## src/rtl/alu_seq_pkg.sv

```systemverilog
// alu_seq_pkg
//   Shared definitions for the sequential ALU: op-code values, the top-level
//   FSM state encoding, the iterative-unit operation kind and the flag bundle
//   that travels with every registered result.
//   Optional feature macro: ALU_SEQ_MUL_EN (enables op 10, iterative MUL).
package alu_seq_pkg;

    localparam logic [3:0] OP_ADD  = 4'd0;
    localparam logic [3:0] OP_SUB  = 4'd1;
    localparam logic [3:0] OP_AND  = 4'd2;
    localparam logic [3:0] OP_OR   = 4'd3;
    localparam logic [3:0] OP_PASS = 4'd4;
    localparam logic [3:0] OP_RAND = 4'd5;
    localparam logic [3:0] OP_ROR  = 4'd6;
    localparam logic [3:0] OP_SHL  = 4'd7;
    localparam logic [3:0] OP_XOR  = 4'd8;
    localparam logic [3:0] OP_SHR  = 4'd9;
    localparam logic [3:0] OP_MUL  = 4'd10;

    typedef enum logic [1:0] {
        IDLE  = 2'd0,
        SHIFT = 2'd1,
        MUL   = 2'd2,
        DONE  = 2'd3
    } state_e;

    // What the iterative unit does on each step.
    typedef enum logic [1:0] {
        IT_SHL = 2'd0,
        IT_SHR = 2'd1,
        IT_MUL = 2'd2
    } iter_kind_e;

    typedef struct packed {
        logic carry;
        logic zero;
        logic negative;
    } flags_t;

endpackage

```

## src/rtl/alu_seq_iter.sv

```systemverilog
// alu_iter_unit
//   Multi-cycle datapath of the sequential ALU: one-bit-per-step logical
//   shifts and (when ALU_SEQ_MUL_EN is defined) an unsigned shift-add
//   multiplier. The top FSM loads it with start_i and the number of steps;
//   the unit then steps once per cycle until its counter reaches zero.
//   last_o flags the cycle in which the final step is taken, and res_o/ovf_o
//   show the value that step produces, so the top can register the result
//   on the same edge the unit finishes.
//
//   Ports
//     clk, reset_n   clock, asynchronous active-low reset
//     start_i        load operands, kind and step count
//     kind_i         IT_SHL / IT_SHR / IT_MUL
//     lo_i           value to shift, or the multiplier for MUL
//     mcand_i        multiplicand (only with ALU_SEQ_MUL_EN)
//     cnt_i          number of steps to perform (must be non-zero)
//     last_o         the step taken this cycle is the final one
//     res_o          low WIDTH bits after this cycle's step
//     ovf_o          MUL only: high half of the product is non-zero
module alu_iter_unit
    import alu_seq_pkg::*;
#(
    parameter int WIDTH = 8,
    parameter int SHW   = $clog2(WIDTH) + 1
) (
    input  logic             clk,
    input  logic             reset_n,
    input  logic             start_i,
    input  iter_kind_e       kind_i,
    input  logic [WIDTH-1:0] lo_i,
`ifdef ALU_SEQ_MUL_EN
    input  logic [WIDTH-1:0] mcand_i,
`endif
    input  logic [SHW-1:0]   cnt_i,
    output logic             last_o,
    output logic [WIDTH-1:0] res_o,
    output logic             ovf_o
);

    iter_kind_e       kind_q;
    logic [WIDTH-1:0] lo_q, lo_d;
    logic [SHW-1:0]   cnt_q;

`ifdef ALU_SEQ_MUL_EN
    logic [WIDTH-1:0] hi_q, hi_d, mcand_q;
    logic [WIDTH:0]   sum;
`endif

    always_comb begin
        lo_d = lo_q;
`ifdef ALU_SEQ_MUL_EN
        hi_d = hi_q;
        // Add the multiplicand into the high half when the current
        // multiplier bit (lo_q[0]) is set; the carry out joins the shift.
        sum  = {1'b0, hi_q} + (lo_q[0] ? {1'b0, mcand_q} : '0);
`endif
        case (kind_q)
            IT_SHL: lo_d = lo_q << 1;
            IT_SHR: lo_d = lo_q >> 1;
`ifdef ALU_SEQ_MUL_EN
            // {hi,lo} shifts right as one register; the consumed multiplier
            // bit falls off the bottom, product bits fill from the top.
            IT_MUL: {hi_d, lo_d} = {sum, lo_q[WIDTH-1:1]};
`endif
            default: ;
        endcase
    end

    assign last_o = (cnt_q == SHW'(1));
    assign res_o  = lo_d;
`ifdef ALU_SEQ_MUL_EN
    assign ovf_o  = (kind_q == IT_MUL) & (|hi_d);
`else
    assign ovf_o  = 1'b0;
`endif

    always_ff @(posedge clk or negedge reset_n) begin
        if (!reset_n) begin
            kind_q  <= IT_SHL;
            lo_q    <= '0;
            cnt_q   <= '0;
`ifdef ALU_SEQ_MUL_EN
            hi_q    <= '0;
            mcand_q <= '0;
`endif
        end else if (start_i) begin
            kind_q  <= kind_i;
            lo_q    <= lo_i;
            cnt_q   <= cnt_i;
`ifdef ALU_SEQ_MUL_EN
            hi_q    <= '0;
            mcand_q <= mcand_i;
`endif
        end else if (cnt_q != '0) begin
            lo_q    <= lo_d;
            cnt_q   <= cnt_q - SHW'(1);
`ifdef ALU_SEQ_MUL_EN
            hi_q    <= hi_d;
`endif
        end
    end

endmodule

```

## src/rtl/alu_seq.sv

```systemverilog
// alu_seq
//   Handshaked sequential ALU. One operation is accepted per in_valid/in_ready
//   transfer; simple ops finish in one cycle, SHL/SHR take one cycle per bit
//   shifted (count capped at WIDTH) and, with ALU_SEQ_MUL_EN defined, MUL
//   takes WIDTH cycles of shift-add. The result and flags are registered and
//   held on the out_valid/out_ready channel until taken. In DONE a new op can
//   be accepted in the same cycle the result is consumed.
//   Optional feature macro: ALU_SEQ_MUL_EN (undefined: op 10 yields y=0).
//
//   Ports
//     clk, reset_n        clock, asynchronous active-low reset
//     in_valid/in_ready   operation channel (a, b, op sampled on transfer)
//     a, b, op            operands and op code; b is the shift count
//     out_valid/out_ready result channel
//     y                   registered result
//     carry, zero, negative  flags registered with y
//     busy                iterative operation in progress
module alu_seq
    import alu_seq_pkg::*;
#(
    parameter int WIDTH = 8,
    parameter int SHW   = $clog2(WIDTH) + 1
) (
    input  logic             clk,
    input  logic             reset_n,
    input  logic             in_valid,
    output logic             in_ready,
    input  logic [WIDTH-1:0] a,
    input  logic [WIDTH-1:0] b,
    input  logic [3:0]       op,
    output logic             out_valid,
    input  logic             out_ready,
    output logic [WIDTH-1:0] y,
    output logic             carry,
    output logic             zero,
    output logic             negative,
    output logic             busy
);

    state_e           state_q;
    logic [WIDTH-1:0] y_q;
    flags_t           flags_q;

    logic             accept;
    logic             is_shift;
    logic             is_mul;
    logic             iter_start;
    logic [SHW-1:0]   shcnt;
    logic [SHW-1:0]   iter_cnt;
    iter_kind_e       iter_kind;
    logic [WIDTH-1:0] iter_lo;
    logic             iter_last;
    logic [WIDTH-1:0] iter_res;
    logic             iter_ovf;
    logic [WIDTH-1:0] simp_y;
    logic             simp_c;

    function automatic flags_t mk_flags(input logic c, input logic [WIDTH-1:0] r);
        flags_t f;
        f.carry    = c;
        f.zero     = (r == '0);
        f.negative = r[WIDTH-1];
        return f;
    endfunction

    // in_ready is held low while reset is asserted so nothing looks
    // acceptable before the block is actually running.
    assign in_ready  = (state_q == IDLE) ? reset_n
                     : ((state_q == DONE) & out_ready);
    assign accept    = in_valid & in_ready;
    assign out_valid = (state_q == DONE);
    assign busy      = (state_q == SHIFT) | (state_q == MUL);
    assign y         = y_q;
    assign carry     = flags_q.carry;
    assign zero      = flags_q.zero;
    assign negative  = flags_q.negative;

    assign is_shift  = (op == OP_SHL) | (op == OP_SHR);
`ifdef ALU_SEQ_MUL_EN
    assign is_mul    = (op == OP_MUL);
`else
    assign is_mul    = 1'b0;
`endif

    // Shifting by WIDTH or more clears the value; capping keeps the counter
    // small and makes those shifts take exactly WIDTH steps.
    assign shcnt      = (b >= WIDTH'(WIDTH)) ? SHW'(WIDTH) : b[SHW-1:0];
    // A zero-length shift is handled as a single-cycle pass of a.
    assign iter_start = accept & (is_mul | (is_shift & (shcnt != '0)));
    assign iter_kind  = is_mul ? IT_MUL : ((op == OP_SHL) ? IT_SHL : IT_SHR);
    assign iter_cnt   = is_mul ? SHW'(WIDTH) : shcnt;
    assign iter_lo    = is_mul ? b : a;

    alu_iter_unit #(
        .WIDTH (WIDTH),
        .SHW   (SHW)
    ) u_iter (
        .clk     (clk),
        .reset_n (reset_n),
        .start_i (iter_start),
        .kind_i  (iter_kind),
        .lo_i    (iter_lo),
`ifdef ALU_SEQ_MUL_EN
        .mcand_i (a),
`endif
        .cnt_i   (iter_cnt),
        .last_o  (iter_last),
        .res_o   (iter_res),
        .ovf_o   (iter_ovf)
    );

    // Single-cycle results. SUB's extra top bit is the borrow (a < b).
    always_comb begin
        simp_y = '0;
        simp_c = 1'b0;
        case (op)
            OP_ADD:  {simp_c, simp_y} = {1'b0, a} + {1'b0, b};
            OP_SUB:  {simp_c, simp_y} = {1'b0, a} - {1'b0, b};
            OP_AND:  simp_y = a & b;
            OP_OR:   simp_y = a | b;
            OP_PASS: simp_y = b;
            OP_RAND: simp_y = WIDTH'(&b);
            OP_ROR:  simp_y = WIDTH'(|b);
            OP_XOR:  simp_y = a ^ b;
            OP_SHL,
            OP_SHR:  simp_y = a;
            default: ;
        endcase
    end

    always_ff @(posedge clk or negedge reset_n) begin
        if (!reset_n) begin
            state_q <= IDLE;
            y_q     <= '0;
            flags_q <= '0;
        end else begin
            case (state_q)
                IDLE, DONE: begin
                    if (accept) begin
                        if (iter_start) begin
                            state_q <= is_mul ? MUL : SHIFT;
                        end else begin
                            y_q     <= simp_y;
                            flags_q <= mk_flags(simp_c, simp_y);
                            state_q <= DONE;
                        end
                    end else if ((state_q == DONE) && out_ready) begin
                        state_q <= IDLE;
                    end
                end
                SHIFT, MUL: begin
                    if (iter_last) begin
                        y_q     <= iter_res;
                        flags_q <= mk_flags(iter_ovf, iter_res);
                        state_q <= DONE;
                    end
                end
                default: state_q <= IDLE;
            endcase
        end
    end

endmodule

```

## config.mk

```make
export PLATFORM = ihp-sg13g2
export DESIGN_NAME = alu_seq
export DESIGN_NICKNAME = d
export VERILOG_FILES = /design/src/rtl/alu_seq_pkg.sv /design/src/rtl/alu_seq_iter.sv /design/src/rtl/alu_seq.sv
export SDC_FILE = /design/constraint.sdc
export NUM_CORES = 1
export LEC_CHECK = 0
export BUFFER_PORTS_ARGS = -buffer_cell sg13g2_buf_2
export CAP_MARGIN = 20
export CELL_PAD_IN_SITES_DETAIL_PLACEMENT = 0
export CELL_PAD_IN_SITES_GLOBAL_PLACEMENT = 1
export CORE_MARGIN = 18
export CORE_UTILIZATION = 30
export CTS_BUF_LIST = sg13g2_buf_4 sg13g2_buf_8 sg13g2_buf_16
export DETAILED_ROUTE_END_ITERATION = 7
export PLACE_DENSITY = 0.65
export SLEW_MARGIN = 20
export SYNTH_ARGS = -nofsm -noshare
export SYNTH_HDL_FRONTEND = slang
export SYNTH_SLANG_ARGS = --single-unit
```

## constraint.sdc

```tcl
create_clock -name clk -period 3.7 [get_ports clk]
set_input_delay 0.37 -clock clk [delete_from_list [all_inputs] [get_ports clk]]
set_output_delay 0.37 -clock clk [all_outputs]
set_load 0.01 [all_outputs]
```

==> metrics.md, run 1 <==
| Metric | Value |
|---|---|
| CP Cell Sequence | `xnor2_1, inv_1, nand4_1, a21oi_2, buf_1, nand3_1, o21ai_1, a21oi_1` |
| Critical Path RT | `3760 ps` |
| CP endpoint kind | `flop` |
| Tap cells | `0` |
| Multi-input logic area | `around 3300 um^2` |
| Drt wl/cell | `26.0 um` |
| Clk_skew | `approximately 3.3 ps` |
| DP Cell Count | `444` |
| Starting density of the core | `0.304` |
| Worst path arrival time | `2010 ps` |
| Final min period | `1950 ps` |
| Slew Limit Fails | `0` |
| Status | `finished clean` |
| Crit-path slowest cell | `nand4_1` |
| Crit path max fanout | `8` |
| Clk pwr share | `0.091` |
| CTS tree | `built` |
| Critical Path Start | `state_q[1]` |
| Non-filler cells, final | `452` |
| Area grow syn2layout | `5.39%` |
| Dpl hpwl | `9.66 mm` |
| WHS Path Cells | `2` |
| Final Wtd Congestion | `0.482` |
| Family with the most delay on the worst path | `simple AND/OR/NAND/NOR gates` |
| Maximum Capacitance Violations | `0` |
| Die Width | `166 um` |
| Combinational Power Share | `0.450` |
| Post-Syn Instances | `415` |
| Int Power | `822 uW` |
| Die Area | `about 27000 um^2` |
| Die height | `~170 um` |
| Max clock buf depth | `2` |
| Setup TNS | `0 ps` |
| Max-slew headroom | `0.841` |
| Biggest area consumer among synthesized cells | `dfrbpq_1` |
| Setup fix buffers added after clock tree synthesis | `0` |
| Layout filler cell count | `1175` |
| Worst-Margin Slew | `399 ps` |
| Io pins | `38` |
| Count of different cell masters after synthesis | `33` |
| Num CTS Buffers | `5` |
| Worst reg2reg setup slack | `1750 ps` |
| Initial DRC Count | `139` |
| Via/cell ratio | `roughly 6.5` |
| Share of post-route cells with drive strength above 1 | `0.0996` |
| Max H-tree Level | `2` |
| Count leader, synth | `o21ai_1` |
| CTS Hold Buffers Added | `0` |
| First-pass GRT wire length | `19.1 mm` |
| RSZ-0062 raised after global routing | `false` |
| CTS root buf | `buf_4` |
| Switch Pwr | `412 uW` |
| Worst-Skew Late Latency | `200 ps` |
| Fmax | `0.513 GHz` |
| Worst Reg-to-Reg Cells | `8` |
| DR vias | `2938` |
| Yosys warnings | `1` |
| Power share of the sequential group | `0.459` |
| HP Start | `y[5]` |
| Sw Share | `0.333` |
| Mean area per synthesized cell | `12.2 um^2` |
| Launch point of the worst reg-to-reg path | `state_q[1]` |
| Max rail drop VDD | `0.00286 V` |
| Buf+Inv Stages, Crit Path | `2` |
| DRC violations left | `0` |
| Cts repair resizes | `0` |
| Setup crit start kind | `flop` |
| Total Wirelength | `11.8 mm` |
| HP Class | `reg2reg` |
| Main synth FF type | `dfrbpq_1` |
| Levels on crit path | `8` |
| List of most frequent post-synthesis cells | `o21ai_1, nand2_1, nor2_1, buf_1` |
| Sequential element share of the synthesized area | `0.243` |
| Number of global-route vias before repair | `3076` |
| Top post-synthesis cells by area | `dfrbpq_1, o21ai_1, mux2_1` |
| Clock sinks | `25` |
| Clock Pin Slew Worst Setup and Hold Paths | `50 ps` |
| GRT overflow | `0` |
| Critical path type | `reg2reg` |
| PwrDens | `between 200 and 250 nW/um^2` |
| FP Rows | `34` |
| ANT cells | `0` |
| Final hold vios | `0` |
| Syn Nets | `439` |
| Pleak | `between 700 and 800 nW` |
| Initial antenna violation count | `0` |
| Synth top area share | `0.243` |
| Tcrit/Tclk final | `0.527` |
| Register area | `1220 um^2` |
| CORE AREA | `16600 um^2` |
| Synthesis-stage register bit count | `25` |
| Largest net degree at the start of global routing | `9` |
| PortBufs | `37` |
| Final setup viols | `0` |
| All-Layer GR Usage | `0.0584` |
| Drt pass-1 iters | `4` |
| Synth Cell Area | `5050 um^2` |
| Worst path max stage delay | `~390 ps` |
| Pins over their fanout limit | `0` |
| Final net count | `around 480` |
| Antenna Nets Post-Route | `0` |
==> sequential cells by signal, indices dropped and copies added (netlist names) <==
register and cells:
zero 1, u_iter.cnt_q 4, state_q 2, carry 1, y 8, u_iter.kind_q 1
u_iter.lo_q 8
==> kinds of logic (layout without fill, tap and decap cells) <==
family / after synthesis / in the layout / synth area share
XOR/XNOR: 12 / 12 / 0.0345
AND/OR/NAND/NOR: 201 / 201 / 0.354
flip-flops: 25 / 25 / 0.243
multiplexers: 19 / 19 / 0.0683
buffers and inverters: 59 / 96 / 0.0989
AO/OA/AOI/OAI: 99 / 99 / 0.202
==> through the flow <==
stage          utilization  total power, mW  instance area [um^2]  setup WS (ps)  hold WS (ps)
2_1_floorplan            -            0.973                  5050           2050           291
3_3_place_gp         0.315             1.13                  5230           1580           291
3_5_place_dp         0.315             1.13                  5230           1570           290
6_report             0.321             1.23                  5320           1750           302
4_1_cts              0.321             1.25                  5320           1690           306
5_1_grt              0.321             1.34                  5320           1450           332
==> power groups by stage <==
stage | clock network (mW) | logic [mW] | registers [mW]
detailed placement | 0 | 0.560 | 0.573
finish | 0.112 | 0.556 | 0.567
CTS | 0.116 | 0.564 | 0.568
global placement | 0 | 0.560 | 0.570
floorplan | 0 | 0.407 | 0.566
global route | 0.127 | 0.636 | 0.579
==> cell usage in the layout, fill, tap and decap left out, types with 7 or more instances in the layout <==
| cell type | netlist | layout |
|---|---|---|
| o21ai_1 | 46 | 46 |
| nand2_1 | 45 | 45 |
| buf_2 | 6 | 37 |
| nor2_1 | 31 | 31 |
| buf_1 | 27 | 31 |
| nand3_1 | 25 | 25 |
| a21oi_1 | 25 | 25 |
| dfrbpq_1 | 25 | 25 |
| inv_1 | 19 | 22 |
| nand2b_1 | 20 | 20 |
| mux2_1 | 19 | 19 |
| nor3_1 | 16 | 16 |
| nor2b_1 | 16 | 16 |
| a221oi_1 | 15 | 15 |
| and2_1 | 11 | 11 |
| xnor2_1 | 9 | 9 |
| nor4_1 | 7 | 7 |
| nand4_1 | 7 | 7 |
| a21o_1 | 7 | 7 |
==> layer usage <==
layer,global-route usage,part of all wire,vias up,routed length [um]
Metal5,0,0,-,0
Metal4,0,0.031,0,363
Metal3,0.0947,0.45,58,5330
Metal2,0.145,0.52,1344,6070
Metal1,-,-,1536,-
==> area by class of cell <==
class / instances / share of cell area
clock buffer: 5 / 0.0136
timing repair buffer: 68 / 0.105
multi-input combinational: 331 / 0.625
sequential: 25 / 0.230
clock inverter: 3 / 0.00307
inverter: 20 / 0.0229
==> worst min-delay path: stages, from the launching register on <==
cell	delay [ps]
dfrbpq_1	180
inv_1	30
o21ai_1	50
==> worst paths after layout <==
| check | endpoint |
|---|---|
| max in group asynchronous | carry |
| min | y[5] |
| max | y[7] |
| max reg2reg | y[7] |
| min in group asynchronous | u_iter.cnt_q[2] |
| min reg2reg | y[5] |
Note: power is estimated with default switching activity, not from simulation.
==> run 2, diff against run 1 <==
--- a/config.mk
+++ b/config.mk
@@ -5,6 +5,7 @@
 export SDC_FILE = /design/constraint.sdc
 export NUM_CORES = 1
 export LEC_CHECK = 0
+export ABC_AREA = 1
 export BUFFER_PORTS_ARGS = -buffer_cell sg13g2_buf_2
 export CAP_MARGIN = 20
 export CELL_PAD_IN_SITES_DETAIL_PLACEMENT = 0
@@ -13,7 +14,7 @@
 export CORE_UTILIZATION = 30
 export CTS_BUF_LIST = sg13g2_buf_4 sg13g2_buf_8 sg13g2_buf_16
 export DETAILED_ROUTE_END_ITERATION = 7
-export PLACE_DENSITY = 0.65
+export PLACE_DENSITY = 0.67
 export SLEW_MARGIN = 20
 export SYNTH_ARGS = -nofsm -noshare
 export SYNTH_HDL_FRONTEND = slang
==> constraint.sdc (replaced) <==
create_clock -name clk -period 1.9 [get_ports clk]
set_input_delay 0.19 -clock clk [delete_from_list [all_inputs] [get_ports clk]]
set_output_delay 0.19 -clock clk [all_outputs]
set_load 0.01 [all_outputs]
==> run 2 against run 1 <==
Net effect: global-route usage rose by 0.15 points; clock power rose by 94%; sequential share of layout area rose by 2.5 points; via count fell by 12%; critical path depth rose by 6; hold slack got worse by 90 ps; non-clock buffer count fell by 17; setup slack got worse by 1300 ps; area after synthesis fell by 14%.
==> metrics.md, run 2 <==
| Metric | Value |
|---|---|
| Pins over their fanout limit | `0` |
| Final net count | `475` |
| RR Endpoint | `y[3]` |
| Crit-path slowest cell | `dfrbpq_1` |
| Area after DPL | `4700 um^2` |
| CTS tree | `built` |
| Total Wirelength | `about 10 mm` |
| Worst slack, placed | `between 150 and 200 ps` |
| FP Rows | `31` |
| Final Wtd Congestion | `a little under 0.5` |
| Launch point of the worst reg-to-reg path | `state_q[1]` |
| CP Cell Sequence | `nand2_1, inv_2, nand2_2, nand2_1, nand2_1, nand2_2, inv_1, a22oi_1, nand2_2, nor2_2, inv_2, buf_1, a21oi_1, a22oi_1` |
| GRT overflow | `0` |
| DP Cell Count | `444` |
| Synth top area share | `0.283` |
| Share of post-route cells with drive strength above 1 | `0.192` |
| Pleak | `578 nW` |
| Die height | `156 um` |
| Worst-Skew Late Latency | `200 ps` |
| Status | `finished clean` |
| Tcrit/Tclk final | `0.788` |
| CORE AREA | `14000 um^2` |
| Worst path max stage delay | `200 ps` |
| Starting density of the core | `0.309` |
| Finished Cell Area | `4790 um^2` |
| Antenna Nets Post-Route | `0` |
| Clk_skew | `4.18 ps` |
| Max-slew headroom | `0.863` |
| Max H-tree Level | `2` |
| Critical Path Start | `state_q[1]` |
| Number of global-route vias before repair | `2636` |
| Max clock buf depth | `2` |
| Mean area per synthesized cell | `10.8 um^2` |
| Yosys warnings | `1` |
| Io pins | `38` |
| RSZ-0062 raised after global routing | `false` |
| Initial DRC Count | `approximately 130` |
| Drt pass-1 iters | `4` |
| Worst path arrival time | `1570 ps` |
| Post-Syn Instances | `399` |
| Final WS setup | `403 ps` |
| Count of different cell masters after synthesis | `29` |
| First-pass GRT wire length | `16.7 mm` |
| Top post-synthesis cells by area | `dfrbpq_1, nand2_1, nor2_1` |
| Leading cell types in the layout, fill and taps excluded | `nand2_1, inv_1, nor2_1` |
| PwrDens | `540 nW/um^2` |
| Num CTS Buffers | `5` |
| All-Layer GR Usage | `0.0598` |
| Count leader, synth | `nand2_1` |
| List of most frequent post-synthesis cells | `nand2_1, nor2_1, inv_1, nand3_1, a21oi_1` |
| WHS Path Cells | `3` |
| HP Start | `b[2]` |
| Area grow syn2layout | `10.8%` |
| CTS root buf | `buf_4` |
| Slew Limit Fails | `0` |
| Main synth FF type | `dfrbpq_1` |
| CP endpoint kind | `flop` |
| CTS Hold Buffers Added | `0` |
| HP Class | `in2reg` |
| Syn Nets | `423` |
| Die Area | `24400 um^2` |
| Worst reg2reg setup slack | `400 ps` |
| Final setup viols | `0` |
| Total power draw | `2.59 mW` |
| Biggest area consumer among synthesized cells | `dfrbpq_1` |
| Setup fix buffers added after clock tree synthesis | `0` |
| Final core area utilization | `0.342` |
| Max rail drop VDD | `0.00790 V` |
| Synthesis-stage register bit count | `25` |
| Via/cell ratio | `5.70` |
| Final min period | `roughly 1500 ps` |
| Hold_ws | `~210 ps` |
| Tap cells | `0` |
| Clock sinks | `25` |
| Setup TNS | `0 ps` |
| Dpl hpwl | `8.74 mm` |
| Commonest non-fill, non-tap cell in the layout | `nand2_1` |
| Largest net degree at the start of global routing | `9` |
| WHS Endpoint | `u_iter.cnt_q[2]` |
| Non-filler cells, final | `452` |
| Setup crit start kind | `flop` |
| Synth Cell Area | `4320 um^2` |
| Sequential element share of the synthesized area | `0.283` |
| Final hold vios | `0` |
| Clock Pin Slew Worst Setup and Hold Paths | `roughly 50 ps` |
| Crit path max fanout | `8` |
| Worst Reg-to-Reg Cells | `14` |
| DR vias | `2578` |
| Critical path type | `reg2reg` |
| Drt wl/cell | `23.2 um` |
| Worst-Margin Slew | `around 340 ps` |
| Initial antenna violation count | `0` |
| PortBufs | `37` |
| Fmax | `0.668 GHz` |
| Die Width | `156 um` |
| Maximum Capacitance Violations | `0` |
| ANT cells | `0` |
| Critical Path RT | `1980 ps` |
| Cts repair resizes | `0` |
| DRC violations left | `0` |
[run 2: cell types whose count changed in the layout (fill, tap and decap cells not counted), moves of 10 or more]
cell	change
a221oi_1	-14
and2_1	-10
buf_1	-17
inv_1	+36
mux2_1	-19
nand2_1	+28
nand2_2	+24
nor2_1	+25
nor2b_1	-11
o21ai_1	-21
[run 2: cell type report]
| class | count | area (um^2) |
|---|---|---|
| inverter | 62 | 350 |
| sequential | 25 | 1220 |
| timing repair buffer | 51 | 437 |
| fill | 1015 | 9220 |
| clock buffer | 5 | 72.6 |
| clock inverter | 3 | 16.3 |
| multi-input combinational | 306 | 2690 |
[run 2: kinds of logic (layout without fill, tap and decap cells)]
group | Yosys count | in the layout | synth area share
compound gates | 69 | 69 | 0.153
xor+xnor | 4 | 4 | 0.0134
buf+inv | 68 | 121 | 0.0948
flops | 25 | 25 | 0.283
simple gates | 233 | 233 | 0.455
[run 2: worst max-delay path, delay by kind of cell, from the launching register on]
kind	cells	cell delay, ps
compound gates	3	300
flops	1	200
simple gates	7	570
buf+inv	4	300
[run 2: how the worst max path moves through the flow]
stage                      end  slack, ps  cells past startpoint
after global routing      y[4]        220                     11
after floorplan           y[3]        590                     14
after detailed placement  zero        200                     15
after CTS                 y[3]        360                     11
after global placement    zero        210                     15
final                     y[3]        400                     14
[run 2: report_power, final]
part / switching, mW / internal [mW] / total, mW
clock network: 0.114 / 0.102 / 0.217
logic: 0.751 / 0.461 / 1.21
registers: 0.0864 / 1.07 / 1.16
[run 2: metal layers]
layer	track usage	routed length [um]	up-vias
Metal1	-	-	1399
Metal4	0	181	2
Metal5	0	3	-
Metal3	0.0936	4710	47
Metal2	0.152	5580	1130
==> run 3, diff against run 2 <==
--- a/config.mk
+++ b/config.mk
@@ -5,7 +5,7 @@
 export SDC_FILE = /design/constraint.sdc
 export NUM_CORES = 1
 export LEC_CHECK = 0
-export ABC_AREA = 1
+export ABC_AREA = 0
 export BUFFER_PORTS_ARGS = -buffer_cell sg13g2_buf_2
 export CAP_MARGIN = 20
 export CELL_PAD_IN_SITES_DETAIL_PLACEMENT = 0
@@ -14,7 +14,7 @@
 export CORE_UTILIZATION = 30
 export CTS_BUF_LIST = sg13g2_buf_4 sg13g2_buf_8 sg13g2_buf_16
 export DETAILED_ROUTE_END_ITERATION = 7
-export PLACE_DENSITY = 0.67
+export PLACE_DENSITY = 0.65
 export SLEW_MARGIN = 20
 export SYNTH_ARGS = -nofsm -noshare
 export SYNTH_HDL_FRONTEND = slang
==> constraint.sdc (replaced) <==
create_clock -name clk -period 1.44 [get_ports clk]
set_input_delay 0.144 -clock clk [delete_from_list [all_inputs] [get_ports clk]]
set_output_delay 0.144 -clock clk [all_outputs]
set_load 0.01 [all_outputs]
==> run 3 against run 2 <==
Net effect: combinational power grew 39%; sequential share of layout area down 5.9 points; setup slack worse by 310 ps; total power is 32% higher; final cell count is 21% higher; clock skew decreased by 2.2 ps; die area up 13%; count of clock-buffer cells in the layout stayed put; non-clock buffer count up 111; critical path type is now in2reg; largest power group unchanged.
==> metrics.md, run 3 (same netlist as run 1, synthesis figures left out) <==
| Metric | Value |
|---|---|
| Status | `finished clean` |
| Leading cell types in the layout, fill and taps excluded | `buf_1, buf_2, o21ai_1` |
| Final hold vios | `0` |
| Die Area | `roughly 27000 um^2` |
| Launch point of the worst reg-to-reg path | `state_q[1]` |
| Final Wtd Congestion | `0.479` |
| CORE AREA | `about 17000 um^2` |
| Clock sinks | `25` |
| GRT Metal3 Usage | `0.0969` |
| Initial antenna violation count | `0` |
| CTS root buf | `buf_4` |
| Worst path arrival time | `1410 ps` |
| Total Wirelength | `12.6 mm` |
| Worst Setup EP | `zero` |
| Die Width | `approximately 170 um` |
| Drt pass-1 iters | `4` |
| Number of global-route vias before repair | `between 3000 and 4000` |
| Worst Reg-to-Reg Cells | `9` |
| Commonest non-fill, non-tap cell in the layout | `buf_1` |
| Clk pwr share | `0.083` |
| Worst slack, placed | `-142 ps` |
| ANT cells | `0` |
| Setup crit start kind | `input port` |
| Clock Pin Slew Worst Setup and Hold Paths | `50 ps` |
| FP Rows | `34` |
| Combinational Power Share | `0.491` |
| CTS tree | `built` |
| Grt Metal2 use | `0.155` |
| Die height | `166 um` |
| Finished Cell Area | `around 6200 um^2` |
| Worst-Skew Late Latency | `190 ps` |
| Critical Path Start | `op[2]` |
| Antenna Nets Post-Route | `0` |
| DRC violations left | `0` |
| Top Usage Layer GRT | `Metal2` |
| CTS Hold Buffers Added | `0` |
| Critical Path RT | `1500 ps` |
| Critical path type | `in2reg` |
| Fmax | `roughly 0.74 GHz` |
| Max rail drop VDD | `0.00963 V` |
| PortBufs | `37` |
| HP Start | `out_ready` |
| RR Endpoint | `u_iter.cnt_q[0]` |
| Slew Limit Fails | `0` |
| RSZ-0062 raised after global routing | `false` |
| Final setup viols | `0` |
| Worst-Margin Slew | `225 ps` |
| PwrDens | `548 nW/um^2` |
| Largest net degree at the start of global routing | `9` |
| Pins over their fanout limit | `0` |
| Final net count | `around 570` |
| Maximum Capacitance Violations | `0` |
| Io pins | `38` |
| First-pass GRT wire length | `a little over 20 mm` |
| Clk_skew | `1.93 ps` |
| Sw Share | `0.325` |
| Max H-tree Level | `2` |
| Num CTS Buffers | `5` |
| Share of post-route cells with drive strength above 1 | `0.134` |
| Global Route Metal4 Usage | `0.00197` |
| Tap cells | `0` |
| DR vias | `3224` |
| Drt wl/cell | `23.0 um` |
| Worst reg2reg setup slack | `approximately 120 ps` |
| GRT overflow | `0` |
| Power share of the sequential group | `0.426` |
| Dpl hpwl | `10.7 mm` |
| Final min period | `1350 ps` |
| Switch Pwr | `approximately 1.1 mW` |
| Final WS setup | `90.3 ps` |
| CP endpoint kind | `flop` |
| Initial DRC Count | `152` |
| Area after DPL | `6040 um^2` |
| All-Layer GR Usage | `0.0617` |
| Pleak | `665 nW` |
| Int Power | `2.30 mW` |
| Tcrit/Tclk final | `0.937` |
| Layout filler cell count | `1147` |
| Starting density of the core | `0.304` |
| Max-slew headroom | `0.910` |
| Via/cell ratio | `5.90` |
| HP Class | `in2reg` |
| Crit path max fanout | `5` |
| Max clock buf depth | `2` |
| Area grow syn2layout | `23.3%` |
==> run 3: worst max-delay path: stages <==
cell	delay [ps]
buf_2	90
buf_1	90
nand2_1	50
mux2_1	170
a221oi_1	210
inv_1	70
a221oi_1	210
and3_1	170
nand4_1	100
o21ai_1	120
==> run 3: area by class of cell <==
type	instances	area (um^2)	area share
multi-input combinational	331	3350	0.538
clock buffer	5	72.6	0.0117
clock inverter	3	16.3	0.00262
inverter	20	122	0.0195
sequential	25	1220	0.197
timing repair buffer	162	1440	0.231
==> run 3: stage by stage <==
step                      hold slack, ps  cells  utilization  TNS, ps  power, mW
after floorplan                      241    415            -        0       2.50
after global placement               292    535        0.364     -282       3.11
after detailed placement             290    535        0.364     -494       3.13
after CTS                            195    543        0.369        0       3.42
after global routing                 193    546        0.375        0       3.67
final                                201    546        0.375        0       3.41
==> run 3: worst min-delay path by stage <==
| stage | to | slack (ps) | depth (start not counted) |
|---|---|---|---|
| after floorplan | carry | 240 | 0 |
| after global placement | y[5] | 290 | 2 |
| after detailed placement | y[5] | 290 | 2 |
| after CTS | state_q[1] | 200 | 4 |
| after global routing | state_q[1] | 190 | 4 |
| final | state_q[1] | 200 | 4 |
==> run 3: power by group through the flow <==
| stage | Clock, mW | Sequential, mW | Combinational (mW) |
|---|---|---|---|
| after global routing | 0.323 | 1.48 | 1.86 |
| final | 0.283 | 1.45 | 1.68 |
| after CTS | 0.292 | 1.46 | 1.67 |
| after floorplan | 0 | 1.46 | 1.05 |
| after global placement | 0 | 1.46 | 1.65 |
| after detailed placement | 0 | 1.47 | 1.66 |
==> run 3: what timing repair did <==
action                     4_1_cts  5_1_grt
gates resized for setup          0       10
setup buffers                    0        4
setup endpoints to repair        0       10
==> run 3: layer usage <==
layer | up-vias | routed length (um)
Metal5 | - | 0
Metal2 | 1426 | 6720
Metal1 | 1733 | -
Metal3 | 65 | 5490
Metal4 | 0 | 350
